[src/rtl/memory_stage.sv]
// Memory pipeline stage: latches execute results and drives the data-memory handshake.
// Also stalls the front end while a request is outstanding and aborts requests that wait too long.
`ifndef IR_SRC_DATA
`define IR_SRC_DATA 2'd0
`endif
`ifndef IR_SRC_NOP
`define IR_SRC_NOP 2'd1
`endif
`ifndef IR_SRC_EXCEPT
`define IR_SRC_EXCEPT 2'd2
`endif
`ifndef INST_NOP
`define INST_NOP 32'h0000_0013
`endif
`ifndef INST_BNE_EXCEPT
`define INST_BNE_EXCEPT 32'h0000_1063
`endif

module memory_stage #(
    parameter int unsigned TIMEOUT = 255
) (
    input  logic        clk,
    input  logic        rst,
    input  logic [1:0]  ir_src_mem,
    input  logic        op_ld_or_ldr,
    input  logic        op_st,
    input  logic        rf_w_mux_jump,
    input  logic [31:0] pc,
    input  logic [31:0] ir,
    input  logic [31:0] y,
    input  logic [31:0] d,
    output logic        dmem_req,
    output logic        dmem_we,
    output logic [31:0] dmem_addr,
    output logic [31:0] dmem_wdata,
    input  logic        dmem_ack,
    input  logic [31:0] dmem_rdata,
    output logic        stall,
    output logic [31:0] pc_next,
    output logic [31:0] ir_next,
    output logic [31:0] y_next,
    output logic [31:0] mdata_next,
    output logic        op_ld_or_ldr_next,
    output logic        rf_w_mux_jump_next
);

    typedef enum logic [1:0] {StIdle, StWait, StAbort} state_e;

    state_e      state_q, state_d;
    logic [7:0]  wait_cnt_q, wait_cnt_d;
    logic [8:0]  cnt_inc;
    logic        timeout_hit;

    logic [31:0] pc_m, ir_m, y_m, d_m;
    logic        ld_m, st_m, jmp_m;
    logic        mem_op, aligned, abort;

    assign mem_op  = ld_m | st_m;
    assign aligned = (y_m[1:0] == 2'b00);
    assign abort   = (state_q == StAbort);

    assign dmem_req   = mem_op & aligned & ~abort;
    assign dmem_we    = st_m;
    assign dmem_addr  = {y_m[31:2], 2'b00};
    assign dmem_wdata = d_m;
    assign stall      = dmem_req & ~dmem_ack;

    // Stage registers freeze during a stall so the request stays stable.
    always_ff @(posedge clk) begin
        if (rst) begin
            pc_m  <= '0;
            ir_m  <= `INST_NOP;
            y_m   <= '0;
            d_m   <= '0;
            ld_m  <= 1'b0;
            st_m  <= 1'b0;
            jmp_m <= 1'b0;
        end else if (!stall) begin
            pc_m  <= pc;
            ir_m  <= ir;
            y_m   <= y;
            d_m   <= d;
            ld_m  <= op_ld_or_ldr;
            st_m  <= op_st;
            jmp_m <= rf_w_mux_jump;
        end
    end

    always_ff @(posedge clk) begin
        if (rst) begin
            state_q    <= StIdle;
            wait_cnt_q <= '0;
        end else begin
            state_q    <= state_d;
            wait_cnt_q <= wait_cnt_d;
        end
    end

    assign cnt_inc     = {1'b0, wait_cnt_q} + 9'd1;
    assign timeout_hit = ({23'd0, cnt_inc} >= TIMEOUT);

    always_comb begin
        state_d    = state_q;
        wait_cnt_d = wait_cnt_q;
        case (state_q)
            StIdle: begin
                wait_cnt_d = '0;
                if (dmem_req && !dmem_ack) state_d = StWait;
            end
            StWait: begin
                if (dmem_ack) begin
                    state_d    = StIdle;
                    wait_cnt_d = '0;
                end else begin
                    // Saturate rather than wrap.
                    if (wait_cnt_q != 8'hff) wait_cnt_d = cnt_inc[7:0];
                    if (timeout_hit) state_d = StAbort;
                end
            end
            StAbort: state_d = StIdle;
            default: state_d = StIdle;
        endcase
    end

    always_comb begin
        ir_next = `INST_NOP;
        if (stall) begin
            ir_next = `INST_NOP;
        end else if (abort || (mem_op && !aligned)) begin
            ir_next = `INST_BNE_EXCEPT;
        end else begin
            case (ir_src_mem)
                `IR_SRC_DATA:   ir_next = ir_m;
                `IR_SRC_NOP:    ir_next = `INST_NOP;
                `IR_SRC_EXCEPT: ir_next = `INST_BNE_EXCEPT;
                default:        ir_next = 'x;
            endcase
        end
    end

    // A simultaneous ld/st is a store, so it never reports load data.
    assign op_ld_or_ldr_next  = ld_m & ~st_m & aligned & ~stall & ~abort;
    assign mdata_next         = dmem_rdata;
    assign pc_next            = pc_m;
    assign y_next             = y_m;
    assign rf_w_mux_jump_next = jmp_m;

endmodule

[config.mk]
export PLATFORM = ihp-sg13g2
export DESIGN_NAME = memory_stage
export DESIGN_NICKNAME = d
export VERILOG_FILES = /design/src/rtl/memory_stage.sv
export SDC_FILE = /design/constraint.sdc
export NUM_CORES = 1
export LEC_CHECK = 0
export ABC_CLOCK_PERIOD_IN_PS = 1400
export BUFFER_PORTS_ARGS = -buffer_cell sg13g2_buf_4
export CAP_MARGIN = 20
export CORE_ASPECT_RATIO = 1.1
export CORE_MARGIN = 20
export CORE_UTILIZATION = 28
export DETAILED_ROUTE_END_ITERATION = 8
export GPL_TIMING_DRIVEN = 0
export SYNTH_ARGS = -nofsm -noshare
export SYNTH_HDL_FRONTEND = slang
export SYNTH_SLANG_ARGS = --single-unit
[constraint.sdc]
create_clock -name clk -period 1.4 [get_ports clk]
set_input_delay 0.14 -clock clk [delete_from_list [all_inputs] [get_ports clk]]
set_output_delay 0.14 -clock clk [all_outputs]
set_load 0.05 [all_outputs]
[ihp-sg13g2_excerpts/config.mk]
# From ihp-sg13g2/config.mk (excerpt)
# A value set with ?= is a default, which the design's own settings replace.
export DONT_USE_CELLS += \
sg13g2_lgcp_1 \
sg13g2_sighold \
sg13g2_slgcp_1 \
sg13g2_dfrbp_2
export IO_PLACER_V ?= Metal2
export IO_PLACER_H ?= Metal3
export CORE_MARGIN ?= 17.5
export PLACE_DENSITY ?= 0.65
export MIN_ROUTING_LAYER    ?= Metal2
export MAX_ROUTING_LAYER    ?= Metal5
[ihp-sg13g2_excerpts/tech.lef]
# From ihp-sg13g2/lef/sg13g2_tech.lef (excerpt)
LAYER Metal2
  TYPE ROUTING ;
  DIRECTION VERTICAL ;
  PITCH 0.48 ;
  WIDTH 0.20 ;
END Metal2
LAYER Metal3
  TYPE ROUTING ;
  DIRECTION HORIZONTAL ;
  PITCH 0.42 ;
  WIDTH 0.20 ;
END Metal3
LAYER Metal4
  TYPE ROUTING ;
  DIRECTION VERTICAL ;
  PITCH 0.48 ;
  WIDTH 0.20 ;
END Metal4
LAYER Metal5
  TYPE ROUTING ;
  DIRECTION HORIZONTAL ;
  PITCH 0.42 ;
  WIDTH 0.20 ;
END Metal5
# From ihp-sg13g2/lef/sg13g2_stdcell.lef (excerpt)
SITE CoreSite
  CLASS CORE ;
  SIZE 0.48 BY 3.78 ;
END CoreSite
[ihp-sg13g2_excerpts/setRC.tcl]
# From ihp-sg13g2/setRC.tcl (excerpt)
# kohm/um and pF/um, for estimates until the routed wires are extracted.
set_layer_rc -layer Metal2 -resistance 2.53519E-03 -capacitance 1.69121E-04
set_layer_rc -layer Metal3 -resistance 1.54329E-03 -capacitance 1.82832E-04
set_layer_rc -layer Metal4 -resistance 6.31424E-04 -capacitance 1.66454E-04
set_layer_rc -layer Metal5 -resistance 6.84051E-04 -capacitance 8.57431E-05
set_wire_rc -signal -resistance 2.07259E-03 -capacitance 1.73072E-04
set_wire_rc -clock -resistance 2.48603E-03 -capacitance 1.44812E-04
[ihp-sg13g2_excerpts/cells.lib]
/* Excerpt of the cell library that the flow read, with its values unchanged. Cells: for some kinds
   of gate, the type with the most total area after synthesis of the first run. It also covers part
   of the worst setup path after layout of the first run. Delay tables are given for some arcs of
   that path, cut to the rows and columns near its slews and loads. Of an arc's conditions, only
   those that set its delay on the path are kept. Further tables are examples, with their first few
   index points only. Everything else is left out. */
/* ihp-sg13g2/lib/sg13g2_stdcell_typ_1p20V_25C.lib */
library (sg13g2_stdcell_typ_1p20V_25C) {
  delay_model : table_lookup;
  capacitive_load_unit (1,pf);
  leakage_power_unit : "1pW";
  time_unit : "1ns";
  voltage_unit : "1V";
  nom_temperature : 25;
  nom_voltage : 1.2;
  operating_conditions (sg13g2_stdcell_typ_1p20V_25C) {
    process : 1;
    temperature : 25;
    voltage : 1.2;
  }
  power_lut_template (POWER_7x7ds1) {
    variable_1 : input_transition_time;
    variable_2 : total_output_net_capacitance;
  }
  lu_table_template (TIMING_DELAY_7x7ds1) {
    variable_1 : input_net_transition;
    variable_2 : total_output_net_capacitance;
  }
  power_lut_template (passive_POWER_7x1ds1) {
    variable_1 : input_transition_time;
  }
  cell (sg13g2_a21oi_1) {
    area : 9.072;
    cell_leakage_power : 114.477;
    pin (Y) {
      direction : "output";
      function : "!((A1*A2)+B1)";
    }
    pin (A1) {
      direction : "input";
      capacitance : 0.00301392;
    }
    pin (A2) {
      direction : "input";
      capacitance : 0.00304949;
    }
    pin (B1) {
      direction : "input";
      capacitance : 0.00287829;
    }
  }
  cell (sg13g2_a221oi_1) {
    area : 14.5152;
    pin (Y) {
      direction : "output";
      function : "!((A1*A2)+(B1*B2)+C1)";
      timing () {
        related_pin : "B2";
        timing_sense : negative_unate;
        timing_type : combinational;
        when : "(A1 * !A2 * B1 * !C1)";
        cell_rise (TIMING_DELAY_7x7ds1) {
          index_1 ("0.0186, 0.0966");
          index_2 ("0.001, 0.0234");
          values ( \
            "0.107336, 0.3069", \
            "0.136267, 0.33759" \
          );
        }
      }
    }
    pin (A1) {
      direction : "input";
      capacitance : 0.00296655;
    }
    pin (A2) {
      direction : "input";
      capacitance : 0.00300247;
    }
    pin (B1) {
      direction : "input";
      capacitance : 0.00292453;
    }
    pin (B2) {
      direction : "input";
      capacitance : 0.00302059;
    }
    pin (C1) {
      direction : "input";
      capacitance : 0.0028559;
    }
  }
  cell (sg13g2_buf_8) {
    area : 23.5872;
    pin (X) {
      direction : "output";
      function : "A";
      timing () {
        related_pin : "A";
        timing_sense : positive_unate;
        timing_type : combinational;
        cell_rise (TIMING_DELAY_7x7ds1) {
          index_1 ("0.0186, 0.0966");
          index_2 ("0.001, 0.1872");
          values ( \
            "0.0558704, 0.128711", \
            "0.0936785, 0.167695" \
          );
        }
      }
    }
    pin (A) {
      direction : "input";
      capacitance : 0.00856578;
    }
  }
  cell (sg13g2_dfrbpq_1) {
    area : 48.9888;
    cell_leakage_power : 510.516;
    pin (Q) {
      direction : "output";
      function : "IQ";
    }
    pin (CLK) {
      direction : "input";
      capacitance : 0.00276968;
      internal_power () {
        rise_power (passive_POWER_7x1ds1) {
          index_1 ("0.0186, 0.0966");
          values ( \
            "0.0110468, 0.0106605" \
          );
        }
      }
    }
    pin (D) {
      direction : "input";
      capacitance : 0.00141962;
    }
    pin (RESET_B) {
      direction : "input";
      capacitance : 0.00508666;
    }
    ff (IQ,IQN) {
      clear : "RESET_B'";
      clocked_on : "CLK";
      next_state : "D";
    }
  }
  cell (sg13g2_dfrbpq_2) {
    area : 50.8032;
    pin (Q) {
      direction : "output";
      function : "IQ";
      timing () {
        related_pin : "CLK";
        timing_sense : non_unate;
        timing_type : rising_edge;
        cell_fall (TIMING_DELAY_7x7ds1) {
          index_1 ("0.0186, 0.0966");
          index_2 ("0.001, 0.0468");
          values ( \
            "0.166796, 0.229169", \
            "0.204373, 0.266674" \
          );
        }
      }
    }
    pin (CLK) {
      direction : "input";
      capacitance : 0.00277906;
    }
    pin (D) {
      direction : "input";
      capacitance : 0.00142328;
    }
    pin (RESET_B) {
      direction : "input";
      capacitance : 0.00513072;
    }
    ff (IQ,IQN) {
      clear : "RESET_B'";
      clocked_on : "CLK";
      next_state : "D";
    }
  }
  cell (sg13g2_nand2_1) {
    area : 7.2576;
    cell_leakage_power : 81.2456;
    pin (Y) {
      direction : "output";
      function : "!(A*B)";
      internal_power () {
        related_pin : "B";
        rise_power (POWER_7x7ds1) {
          index_1 ("0.0186, 0.0966");
          index_2 ("0.001, 0.0234, 0.039");
          values ( \
            "0.00191815, 0.00206323, 0.00203896", \
            "0.00176814, 0.00192937, 0.00193448" \
          );
        }
      }
    }
    pin (A) {
      direction : "input";
      capacitance : 0.00288593;
    }
    pin (B) {
      direction : "input";
      capacitance : 0.00297812;
    }
  }
  cell (sg13g2_or2_1) {
    area : 9.072;
    pin (X) {
      direction : "output";
      function : "(A+B)";
      timing () {
        related_pin : "A";
        timing_sense : positive_unate;
        timing_type : combinational;
        cell_fall (TIMING_DELAY_7x7ds1) {
          index_1 ("0.0186, 0.0966");
          index_2 ("0.001, 0.0234");
          values ( \
            "0.0927283, 0.157376", \
            "0.122088, 0.187558" \
          );
        }
      }
    }
    pin (A) {
      direction : "input";
      capacitance : 0.00246875;
    }
    pin (B) {
      direction : "input";
      capacitance : 0.00229712;
    }
  }
}
# Word-level counts from Yosys, hierarchy flattened
# Cells that the tools add are included.
[op_classes] add_sub_neg=1 order_cmp=1 eq_ne=8 n_mux=10 n_bitwise=12 n_reduce_logical=11
[op_table] cell="$pmux W32 S3" count=1
[op_table] cell="$mux W32" count=2
[op_table] cell="$mux W8" count=2
[op_table] cell="$pmux W8 S2" count=1
[op_table] cell="$add A8 B1 Y9 const B" count=1
[op_table] cell="$ge A9 B8 Y1 const B" count=1
[op_table] cell="$ne A8 B8 Y1 const B" count=1
[op_table] cell="$and A1 B1 Y1" count=7
[op_table] cell="$logic_not A2 Y1" count=3
[op_table] cell="$mux W2" count=3
[op_table] cell="$ne A3 B3 Y1 const B" count=2
[op_table] cell="$eq A2 B1 Y1 const B" count=2
[op_table] cell="$eq A2 B2 Y1 const B" count=2
[op_table] cell="$not A1 Y1" count=4
[op_table] cell="$pmux W2 S2" count=1
[op_table] cell="$reduce_and A2 Y1" count=2
[op_table] cell="$logic_and A1 B1 Y1" count=2
[op_table] cell="$logic_not A1 Y1" count=2
[op_table] cell="$ne A2 B2 Y1 const B" count=1
[op_table] cell="$reduce_bool A2 Y1" count=1
[op_table] cell="$logic_or A1 B1 Y1" count=1
[op_table] cell="$or A1 B1 Y1" count=1
[totals] regBits=141 in_bits=168 output_inout_bits=197 elab_cells=52

# Depth between registers and ports, before layout
# Gate-level depths: netlist of the first run.
[depth] ltp_word=7 mapped_depth=10 ltp_nobuf=5

# Least setup slack after synthesis of the first run
# No wires, ideal clock.
[synth_timing] path_kind="reg2out" startpoint="register st_m (netlist: dmem_we)" endpoint="output port ir_next[4]" arrival_ns=1.301 required_ns=1.260 slack_ns=-0.041 path_stages_with_launch=8 n_path_buf=3 path_cell_list="dfrbpq_1 -> nor2_1 -> or4_2 -> buf_4 -> inv_2 -> buf_8 -> buf_2 -> a21o_1"
[synth_via] elab_chain_cells=5 word_cells_on_any_way=8 cone_classes="2 x mux; 4 x bitwise; 2 x reduce/logical"
[synth_lines] item="from (decl)" line_no="55" text="logic ld_m, st_m, jmp_m;"
[synth_lines] item="from (signal assigned)" line_no="84" text="st_m <= op_st;"
[synth_lines] item="$or A1 B1 Y1" line_no="58" text="assign mem_op = ld_m | st_m;"
[synth_lines] item="$and A1 B1 Y1 (2 in a row)" line_no="62" text="assign dmem_req = mem_op & aligned & ~abort;"
[synth_lines] item="$and A1 B1 Y1" line_no="66" text="assign stall = dmem_req & ~dmem_ack;"
[synth_lines] item="named net stall" line_no="38" text="output logic stall,"
[synth_lines] item="$mux W32" line_no="127" text="if (stall) begin"
[synth_lines] item="to (decl)" line_no="40" text="output logic [31:0] ir_next,"
# The timed path passes the listed nets, and every way through them passes these cells.

# Worst setup path in the final report of the first run
[layout_timing] startpoint="register st_m (netlist: dmem_we)" endpoint="output port ir_next[23]"
[layout_via] elab_chain_cells=5 word_cells_on_any_way=8 cone_classes="2 x mux; 4 x bitwise; 2 x reduce/logical"
[layout_lines] item="$or A1 B1 Y1 *" line_no="58"
[layout_lines] item="$and A1 B1 Y1 or $logic_and A1 B1 Y1 (tied branches)" line_no="62, 129"
[layout_lines] item="$and A1 B1 Y1 or $logic_or A1 B1 Y1 (tied branches)" line_no="62, 129"
[layout_lines] item="$and A1 B1 Y1 or $mux W32 (tied branches)" line_no="66, 129"
[layout_lines] item="$mux W32 *" line_no="127"
# Mark *: on every way between the ends. The rest lies on a longest branch, timed or not.

# Use of the excerpt's cells after synthesis of the first run
[synth_cells_by_type] lib_cell="dfrbpq_1" count=141 area_um2=6907.4
[synth_cells_by_type] lib_cell="nand2_1" count=264 area_um2=1916.0
[synth_cells_by_type] lib_cell="a21oi_1" count=135 area_um2=1224.7
[synth_cells_by_type] lib_cell="buf_8" count=8 area_um2=188.7
[synth_cells_by_type] lib_cell="or2_1" count=2 area_um2=18.1
[synth_cells_by_type] lib_cell="a221oi_1" count=1 area_um2=14.5
[synth_cells_by_type] lib_cell="types not in the excerpt (23)" count=194 area_um2=1705.5
[synth_cells_by_type] lib_cell="total" count=745 area_um2=11975.0

# Slew, load and delay along the final worst setup path of the first run
# With extracted wires. A load is pins plus wire; the timer also models wire resistance, so a delay can differ from the table's value at that load.
[layout_path_start] path_kind="reg2out" launch_clock_arrival_ns=0.3668
[layout_arcs] lib_cell="dfrbpq_2" arc="CLK->Q" edges="rise->fall" input_wire_delay_ns=0.0000 input_slew_ns=0.0263 fanout=5 load_cap_pF=0.0241 cell_delay_ns=0.2018
[layout_arcs] lib_cell="or2_1" arc="A->X" edges="fall->fall" input_wire_delay_ns=0.0005 input_slew_ns=0.0495 fanout=1 load_cap_pF=0.0056 cell_delay_ns=0.1177
[layout_arcs] lib_cell="a221oi_1" arc="B2->Y" edges="fall->rise" input_wire_delay_ns=0.0000 input_slew_ns=0.0350 fanout=2 load_cap_pF=0.0091 cell_delay_ns=0.1858
[layout_arcs] lib_cell="and3_1" arc="C->X" edges="rise->rise" input_wire_delay_ns=0.0001 input_slew_ns=0.1763 fanout=1 load_cap_pF=0.0093 cell_delay_ns=0.1820
[layout_arcs] lib_cell="buf_8" arc="A->X" edges="rise->rise" input_wire_delay_ns=0.0000 input_slew_ns=0.0560 fanout=2 load_cap_pF=0.0242 cell_delay_ns=0.0831
[layout_arcs] lib_cell="buf_16" arc="A->X" edges="rise->rise" input_wire_delay_ns=0.0003 input_slew_ns=0.0267 fanout=4 load_cap_pF=0.0563 cell_delay_ns=0.0706
[layout_arcs] lib_cell="buf_16" arc="A->X" edges="rise->rise" input_wire_delay_ns=0.0008 input_slew_ns=0.0274 fanout=3 load_cap_pF=0.0363 cell_delay_ns=0.0671
[layout_arcs] lib_cell="buf_16" arc="A->X" edges="rise->rise" input_wire_delay_ns=0.0007 input_slew_ns=0.0230 fanout=8 load_cap_pF=0.0390 cell_delay_ns=0.0654
[layout_arcs] lib_cell="and2_1" arc="B->X" edges="rise->rise" input_wire_delay_ns=0.0006 input_slew_ns=0.0234 fanout=1 load_cap_pF=0.0112 cell_delay_ns=0.1040
[layout_arcs] lib_cell="buf_8" arc="A->X" edges="rise->rise" input_wire_delay_ns=0.0002 input_slew_ns=0.0572 fanout=1 load_cap_pF=0.0583 cell_delay_ns=0.0965
[layout_path_end] arrival_ns=1.5455 required_ns=1.2600 slack_ns=-0.2855

==> results by group, run 1 <==
Outcome
  – Status: complete, but fails checks
  – Failing checks: max-fanout violations, negative setup slack

Yosys
  – Cells after synthesis: 745
  – Largest family of logic cells by synthesized area: simple AND/OR/NAND/NOR gates
  – Synth Cell Area: 0.0120 mm2
  – Synth top area cells: dfrbpq_1, nand2_1, a21oi_1
  – Yosys reg bits: approximately 140
  – Netlist cell types: 29
  – Simple-gate area share of the yosys netlist: 22.2%
  – Xor/xnor cell area share of the yosys netlist: 0%
  – Syn_area_per_cell: about 16 um2
  – Post-synthesis mux area share: 0%
  – Top-area cell type share of the netlist area: 57.7%
  – Area leader, netlist: dfrbpq_1
  – Register area share after synthesis: 57.7%
  – Compound-cell area share of the yosys netlist: 10.7%
  – YS warnings: 1
  – Synth Flop Type: dfrbpq_1

Timing
  – Setup Skew: roughly 0.0055 ns
  – Final setup fails: 77
  – Slew Limit Fails: 0
  – Setup TNS: -9.90 ns
  – Final hold vios: 0
  – Period Utilization, post-route: 120%
  – Max_slew headroom: 88.9%
  – WHS: 0.0223 ns
  – Maximum clock rate: 593 MHz
  – Max-fanout violation count: 1
  – Final worst setup slack: -0.286 ns
  – Least-Margin Pin Slew: roughly 0.28 ns
  – RSZ-0062 raised after global routing: true
  – Clock period minus final worst setup slack: 1.69 ns

Floorplan
  – I/O pins: 365
  – Chip Width: 237 um
  – Tap cells: 0
  – Core footprint: between 0.04 and 0.05 mm2
  – Die Height: 257 um
  – FP Rows: 56
  – Full die area: ~0.061 mm2
  – Initial Util: 28.7%

Placed design
  – Routability Congestion: 0.562
  – Port buffer count: 330
  – Hpwl dp: approximately 32000 um
  – Pre-CTS setup slack: -0.660 ns
  – DP Area: 0.0181 mm2

Route
  – Post-route ant nets: 0
  – Number of DRC markers in iteration 0: 261
  – Via/cell ratio: around 4.8
  – Metal4 Wirelength: 952 um
  – Via count: between 7000 and 8000
  – DRC Markers: 0
  – DRT Wirelength: 42000 um
  – DR WL/cell: between 20 and 30 um
  – Metal2 Wirelength: 25000 um
  – DR pass1 iterations: 4
  – Metal3 Wirelength: ~16000 um

Run
  – Max Cap Viol: 0

Setup path
  – CP Max Fanout: 8
  – Startpoint Class: flip-flop
  – WP data required: about 1.3 ns
  – Crit path capture type: output port
  – CP dominant cell by count: buf_16
  – CP arrival: 1.55 ns
  – Worst path slowest cell: dfrbpq_2
  – CP cell instances: or2_1, a221oi_1, and3_1, buf_8, buf_16, buf_16, buf_16, and2_1, buf_8
  – CP startpoint: dmem_we
  – Crit path largest cell delay: roughly 0.20 ns
  – WS Path Type: flip-flop to output port
  – Reg2Reg Depth: 13
  – RR Startpoint: y_next[0]

Clocking
  – CTS tree: built
  – Clk Latency, worst-skew pair: 0.37 ns
  – Longest Clk Path Bufs: 3
  – CTS clk-pin slew, worst paths: 0.03 ns
  – Clock net sink count: 141
  – Root Driver: buf_8
  – CTS HTree Levels: 5
  – CTS Buf Count: 49

Final layout
  – ANT cells: 0
  – Multi-input combinational cell area: 0.00462 mm2
  – Area Growth Syn to Fin: 105%
  – Final nets: 1642
  – Design area: 0.0246 mm2
  – Share of cells above drive strength 1: 41.5%
  – Sequential Area: 0.00691 mm2
  – Filler instances: 2093

GRT
  – Overall Global Routing Usage: 8.87%
  – Vias in the first global route: 7653
  – Largest net degree at the start of global routing: 17
  – Antenna violations before repair: 0
  – Global-route wire length before repair: around 60000 um
  – Total grt overflow: 0

Worst hold path
  – Worst hold start: rst
  – Hold path cells: 3
  – Hold Path Class: primary input to flip-flop

Power
  – Power Total: 13.4 mW
  – Leakage power: 1370 nW
  – Peak VDD IR: 0.0119 V
  – PD cells: 544 mW/mm2
==> flip-flops by register name, indices dropped and copies added (netlist names) <==
| signal | cells |
|---|---|
| rf_w_mux_jump_next | 1 |
| y_next | 32 |
| pc_next | 32 |
| state_q | 2 |
| dmem_wdata | 32 |
| ld_m | 1 |
| wait_cnt_q | 8 |
| dmem_we | 1 |
| ir_m | 32 |
==> metrics by stage <==
| step | cells | util (%) |
|---|---|---|
| global placement | 1216 | 42.7 |
| floorplan | 886 | - |
| finish | 1485 | 58.9 |
| CTS | 1473 | 55.4 |
| detailed placement | 1262 | 43.5 |
| global route | 1485 | 58.9 |
==> cells in the final DEF, fill, tap and decap left out, types with 3 or more instances in the layout <==
master / n
inv_1: 15
nor3_1: 8
and2_2: 3
and2_1: 28
nand2_2: 82
nand3_1: 9
nor2_1: 9
o21ai_1: 3
nand2_1: 182
nor2b_1: 6
nand2b_1: 7
dlygate4sd3_1: 133
buf_4: 307
a21oi_1: 68
buf_2: 9
buf_16: 51
buf_1: 114
dfrbpq_1: 137
a21oi_2: 67
buf_8: 86
dfrbpq_2: 4
tiehi: 141
==> logic make-up (layout without fill, tap and decap cells) <==
family | count (synthesis) | after routing
buffers and inverters | 117 | 716
and+or+nand+nor | 345 | 345
AOI/OAI and AO/OA | 140 | 140
DFF | 141 | 141
other | 2 | 143
==> critical path, delay by kind of cell, from the launching register on <==
family          cells  cell delay (ns)
compound gates      1             0.19
simple gates        3             0.40
flops               1             0.20
buf+inv             5             0.39
==> timing repair <==
item,in CTS,in global routing
setup buffers,20,16
pin swaps,15,50
gates resized for setup,136,210
hold endpoints to repair,133,0
hold buffers,133,0
endpoints found under the setup margin,154,143
cloned,0,0
==> layer usage <==
layer	up-vias	part of all wire [%]	GRT usage, %
Metal5	-	0	0
Metal2	3235	59	24.1
Metal1	3781	-	-
Metal4	0	2.3	0.228
Metal3	111	38	12.4
==> where the power goes <==
part,switching [mW],internal (mW)
logic,1.27,1.30
registers,0.117,5.73
clock network,1.53,3.41
==> synthesized netlist by cell type, types with 3 or more instances <==
library cell / instances
nand2_1: 264
dfrbpq_1: 141
a21oi_1: 135
buf_1: 81
and2_1: 31
buf_2: 20
nand3_1: 9
nor2_1: 9
nor3_1: 9
buf_8: 8
nand2b_1: 7
nor2b_1: 6
buf_4: 3
o21ai_1: 3
==> worst paths after layout <==
path,to,slack (ns)
min reg2reg,ir_m[19],0.29
max,ir_next[23],-0.29
max reg2reg,dmem_wdata[19],-0.06
min,ir_m[0],0.02
==> area by class of cell <==
class	instances	area share, %
inverter	3	0.118
multi-input combinational	485	18.8
clock inverter	13	0.288
clock buffer	49	6.13
timing repair buffer	540	36.2
sequential	141	28.2
buffer	111	6.10
tie	143	4.23
Note: power is estimated with default switching activity, not from simulation.
==> run 2: changes to the inputs <==
Settings changed: HOLD_SLACK_MARGIN from default to 0.06.
==> results by group, run 2 (synthesis gave the netlist of run 1 again) <==
Final layout
  – Most common cell after layout, fill and taps aside: buf_4
  – Share of cells above drive strength 1: 41.5% (unchanged)
  – ANT cells: 0 (unchanged)
  – Filler instances: 2093 (unchanged)
  – Post-route core utilization: 58.9% (unchanged)
  – Area Growth Syn to Fin: 105% (unchanged)
  – Design area: 0.0246 mm2 (unchanged)
  – Final nets: 1642 (unchanged)
  – Commonest cells after routing, fill and taps aside: buf_4, nand2_1, tiehi, dfrbpq_1, dlygate4sd3_1

Power
  – PD cells: 544 mW/mm2 (about the same)
  – Power Total: 13.4 mW (about the same)
  – Net Sw Frac: 21.9% (about the same)
  – Internal: 10.4 mW (about the same)
  – Clock share of power: 37.0% (about the same)
  – Sequential power share: 43.7% (about the same)
  – Peak VDD IR: 0.0119 V (+0.25%)
  – Psw: 2.92 mW (about the same)
  – Combinational power share: 19.2% (about the same)
  – Leakage power: 1370 nW (unchanged)

Clocking
  – Longest Clk Path Bufs: 3 (unchanged)
  – CTS HTree Levels: 5 (unchanged)
  – CTS Buf Count: 49 (unchanged)
  – Root Driver: buf_8
  – CTS tree: built
  – CTS clk-pin slew, worst paths: 0.03 ns (about the same)
  – Clock net sink count: 141 (unchanged)
  – Clk Latency, worst-skew pair: 0.37 ns (about the same)

Timing
  – Max-fanout violation count: 1 (unchanged)
  – Clock period minus final worst setup slack: 1.68 ns (-0.000633 ns)
  – Final worst setup slack: -0.285 ns (+0.000633 ns)
  – Max_slew headroom: 89.0% (+0.099 points)
  – WHS: 0.179 ns (+0.156 ns)
  – Period Utilization, post-route: 120% (about the same)
  – Final setup fails: 77 (unchanged)
  – RSZ-0062 raised after global routing: true
  – Setup Skew: 0.00551 ns (-0.0000138 ns)
  – Slew Limit Fails: 0 (unchanged)
  – Final hold vios: 0 (unchanged)
  – Least-Margin Pin Slew: 0.276 ns (-0.00249 ns)
  – Maximum clock rate: 594 MHz (about the same)

Route
  – DRC Markers: 0 (unchanged)
  – Uppermost layer routed: Metal4
  – Via count: 7128 (+0.014%)
  – Metal3 Wirelength: 16100 um (about the same)
  – Metal4 Wirelength: 1160 um (+22%)
  – Via/cell ratio: 4.80 (about the same)
  – DR WL/cell: 28.3 um (about the same)
  – DRT Wirelength: 42000 um (about the same)
  – DR pass1 iterations: 4 (unchanged)
  – Number of DRC markers in iteration 0: 246 (-5.7%)
  – Metal2 Wirelength: 24800 um (-0.92%)
  – Post-route ant nets: 0 (unchanged)

GRT
  – Largest net degree at the start of global routing: 17 (unchanged)
  – Overall Global Routing Usage: 8.86% (about the same)
  – Antenna violations before repair: 0 (unchanged)
  – Total grt overflow: 0 (unchanged)
  – Vias in the first global route: 7657 (+0.052%)
  – Global-route wire length before repair: 60200 um (about the same)

Setup path
  – End of the critical path: ir_next[23]
  – Reg2Reg Depth: 13 (unchanged)
  – RR Startpoint: y_next[0]
  – Crit path largest cell delay: 0.20 ns (about the same)
  – Crit path capture type: output port
  – CP Max Fanout: 8 (unchanged)
  – CP cell instances: or2_1, a221oi_1, and3_1, buf_8, buf_16, buf_16, buf_16, and2_1, buf_8
  – CP dominant cell by count: buf_16
  – Top delay family on crit path: simple AND/OR/NAND/NOR gates
  – CP arrival: 1.54 ns (about the same)
  – Startpoint Class: flip-flop
  – CP startpoint: dmem_we
  – Worst R2R Setup Slack: -0.06 ns (about the same)
  – WS Path Type: flip-flop to output port
  – Worst path slowest cell: dfrbpq_2
  – Reg-to-reg endpoint: y_next[3]
  – Buf+Inv Stages, Crit Path: 5 (unchanged)
  – WP data required: 1.26 ns (about the same)
  – Cell count along the critical path: 9 (unchanged)

Floorplan
  – Chip Width: 237 um (unchanged)
  – I/O pins: 365 (unchanged)
  – Core footprint: 0.0417 mm2 (unchanged)
  – FP Rows: 56 (unchanged)
  – Tap cells: 0 (unchanged)
  – Initial Util: 28.7% (unchanged)
  – Die Height: 257 um (unchanged)
  – Full die area: 0.0609 mm2 (unchanged)

Outcome
  – Status: complete, but fails checks
  – Failing checks: max-fanout violations, negative setup slack

Placed design
  – Pre-CTS setup slack: -0.660 ns (unchanged)
  – Port buffer count: 330 (unchanged)
  – Routability Congestion: 0.562 (unchanged)
  – Hpwl dp: 31600 um (unchanged)
  – DP Area: 0.0181 mm2 (unchanged)

Worst hold path
  – Hold Path Class: primary input to flip-flop

Run
  – Max Cap Viol: 0 (unchanged)
-- run 2: cell counts in the layout (fill, tap and decap cells not counted) --
Identical to the previous run, type by type.
-- run 2: layer usage --
layer	global-route usage, %	vias up
Metal1	-	3781
Metal3	12.4	119
Metal2	24.0	3228
Metal5	0	-
Metal4	0.249	0
-- run 2: worst min path at each step --
stage | from | to | slack (ns) | cells past startpoint
2_1_floorplan | y[0] | y_next[0] | 0.23 | 1
3_3_place_gp | ir_m[23] | ir_m[23] | 0.28 | 2
3_5_place_dp | ir_m[19] | ir_m[19] | 0.29 | 2
4_1_cts | rst | ir_m[16] | 0.16 | 4
5_1_grt | rst | ir_m[15] | 0.18 | 4
6_report | rst | ir_m[15] | 0.18 | 4
-- run 2: final cells by class --
cell class	count	area (um2)	area share, %
Clock buffer	49	1500	6.13
Inverter	3	29.0	0.118
Clock inverter	13	70.8	0.288
Multi-Input combinational cell	485	4620	18.8
Timing Repair Buffer	540	8880	36.2
Tie cell	143	1040	4.23
Sequential cell	141	6910	28.2
Buffer	111	1500	6.10
-- run 2: power groups by stage --
stage / clock network, mW / registers (mW) / logic (mW)
after CTS: 5.02 / 5.83 / 2.34
final: 4.94 / 5.84 / 2.57
after floorplan: 0 / 6.13 / 0.724
after detailed placement: 0 / 5.87 / 1.85
after global routing: 5.20 / 5.86 / 2.71
after global placement: 0 / 5.86 / 1.80
-- run 2: stage by stage --
step                      cells  setup TNS (ns)
after CTS                  1473           -9.56
after global routing       1485          -17.71
after global placement     1216               0
final                      1485           -9.83
after detailed placement   1262          -54.55
after floorplan             886               0
-- run 2: tightest hold or removal path, cell delays in order --
cell	delay [ns]
buf_4	0.06
buf_1	0.12
buf_1	0.12
a21oi_1	0.04
-- run 2: timing repair --
| action | in CTS | in global routing |
|---|---|---|
| endpoints found under the setup margin | 154 | 143 |
| setup buffers | 20 | 16 |
| hold endpoints to repair | 134 | 0 |
| pin swaps | 15 | 50 |
| resized for setup | 136 | 210 |
| hold buffers | 133 | 0 |
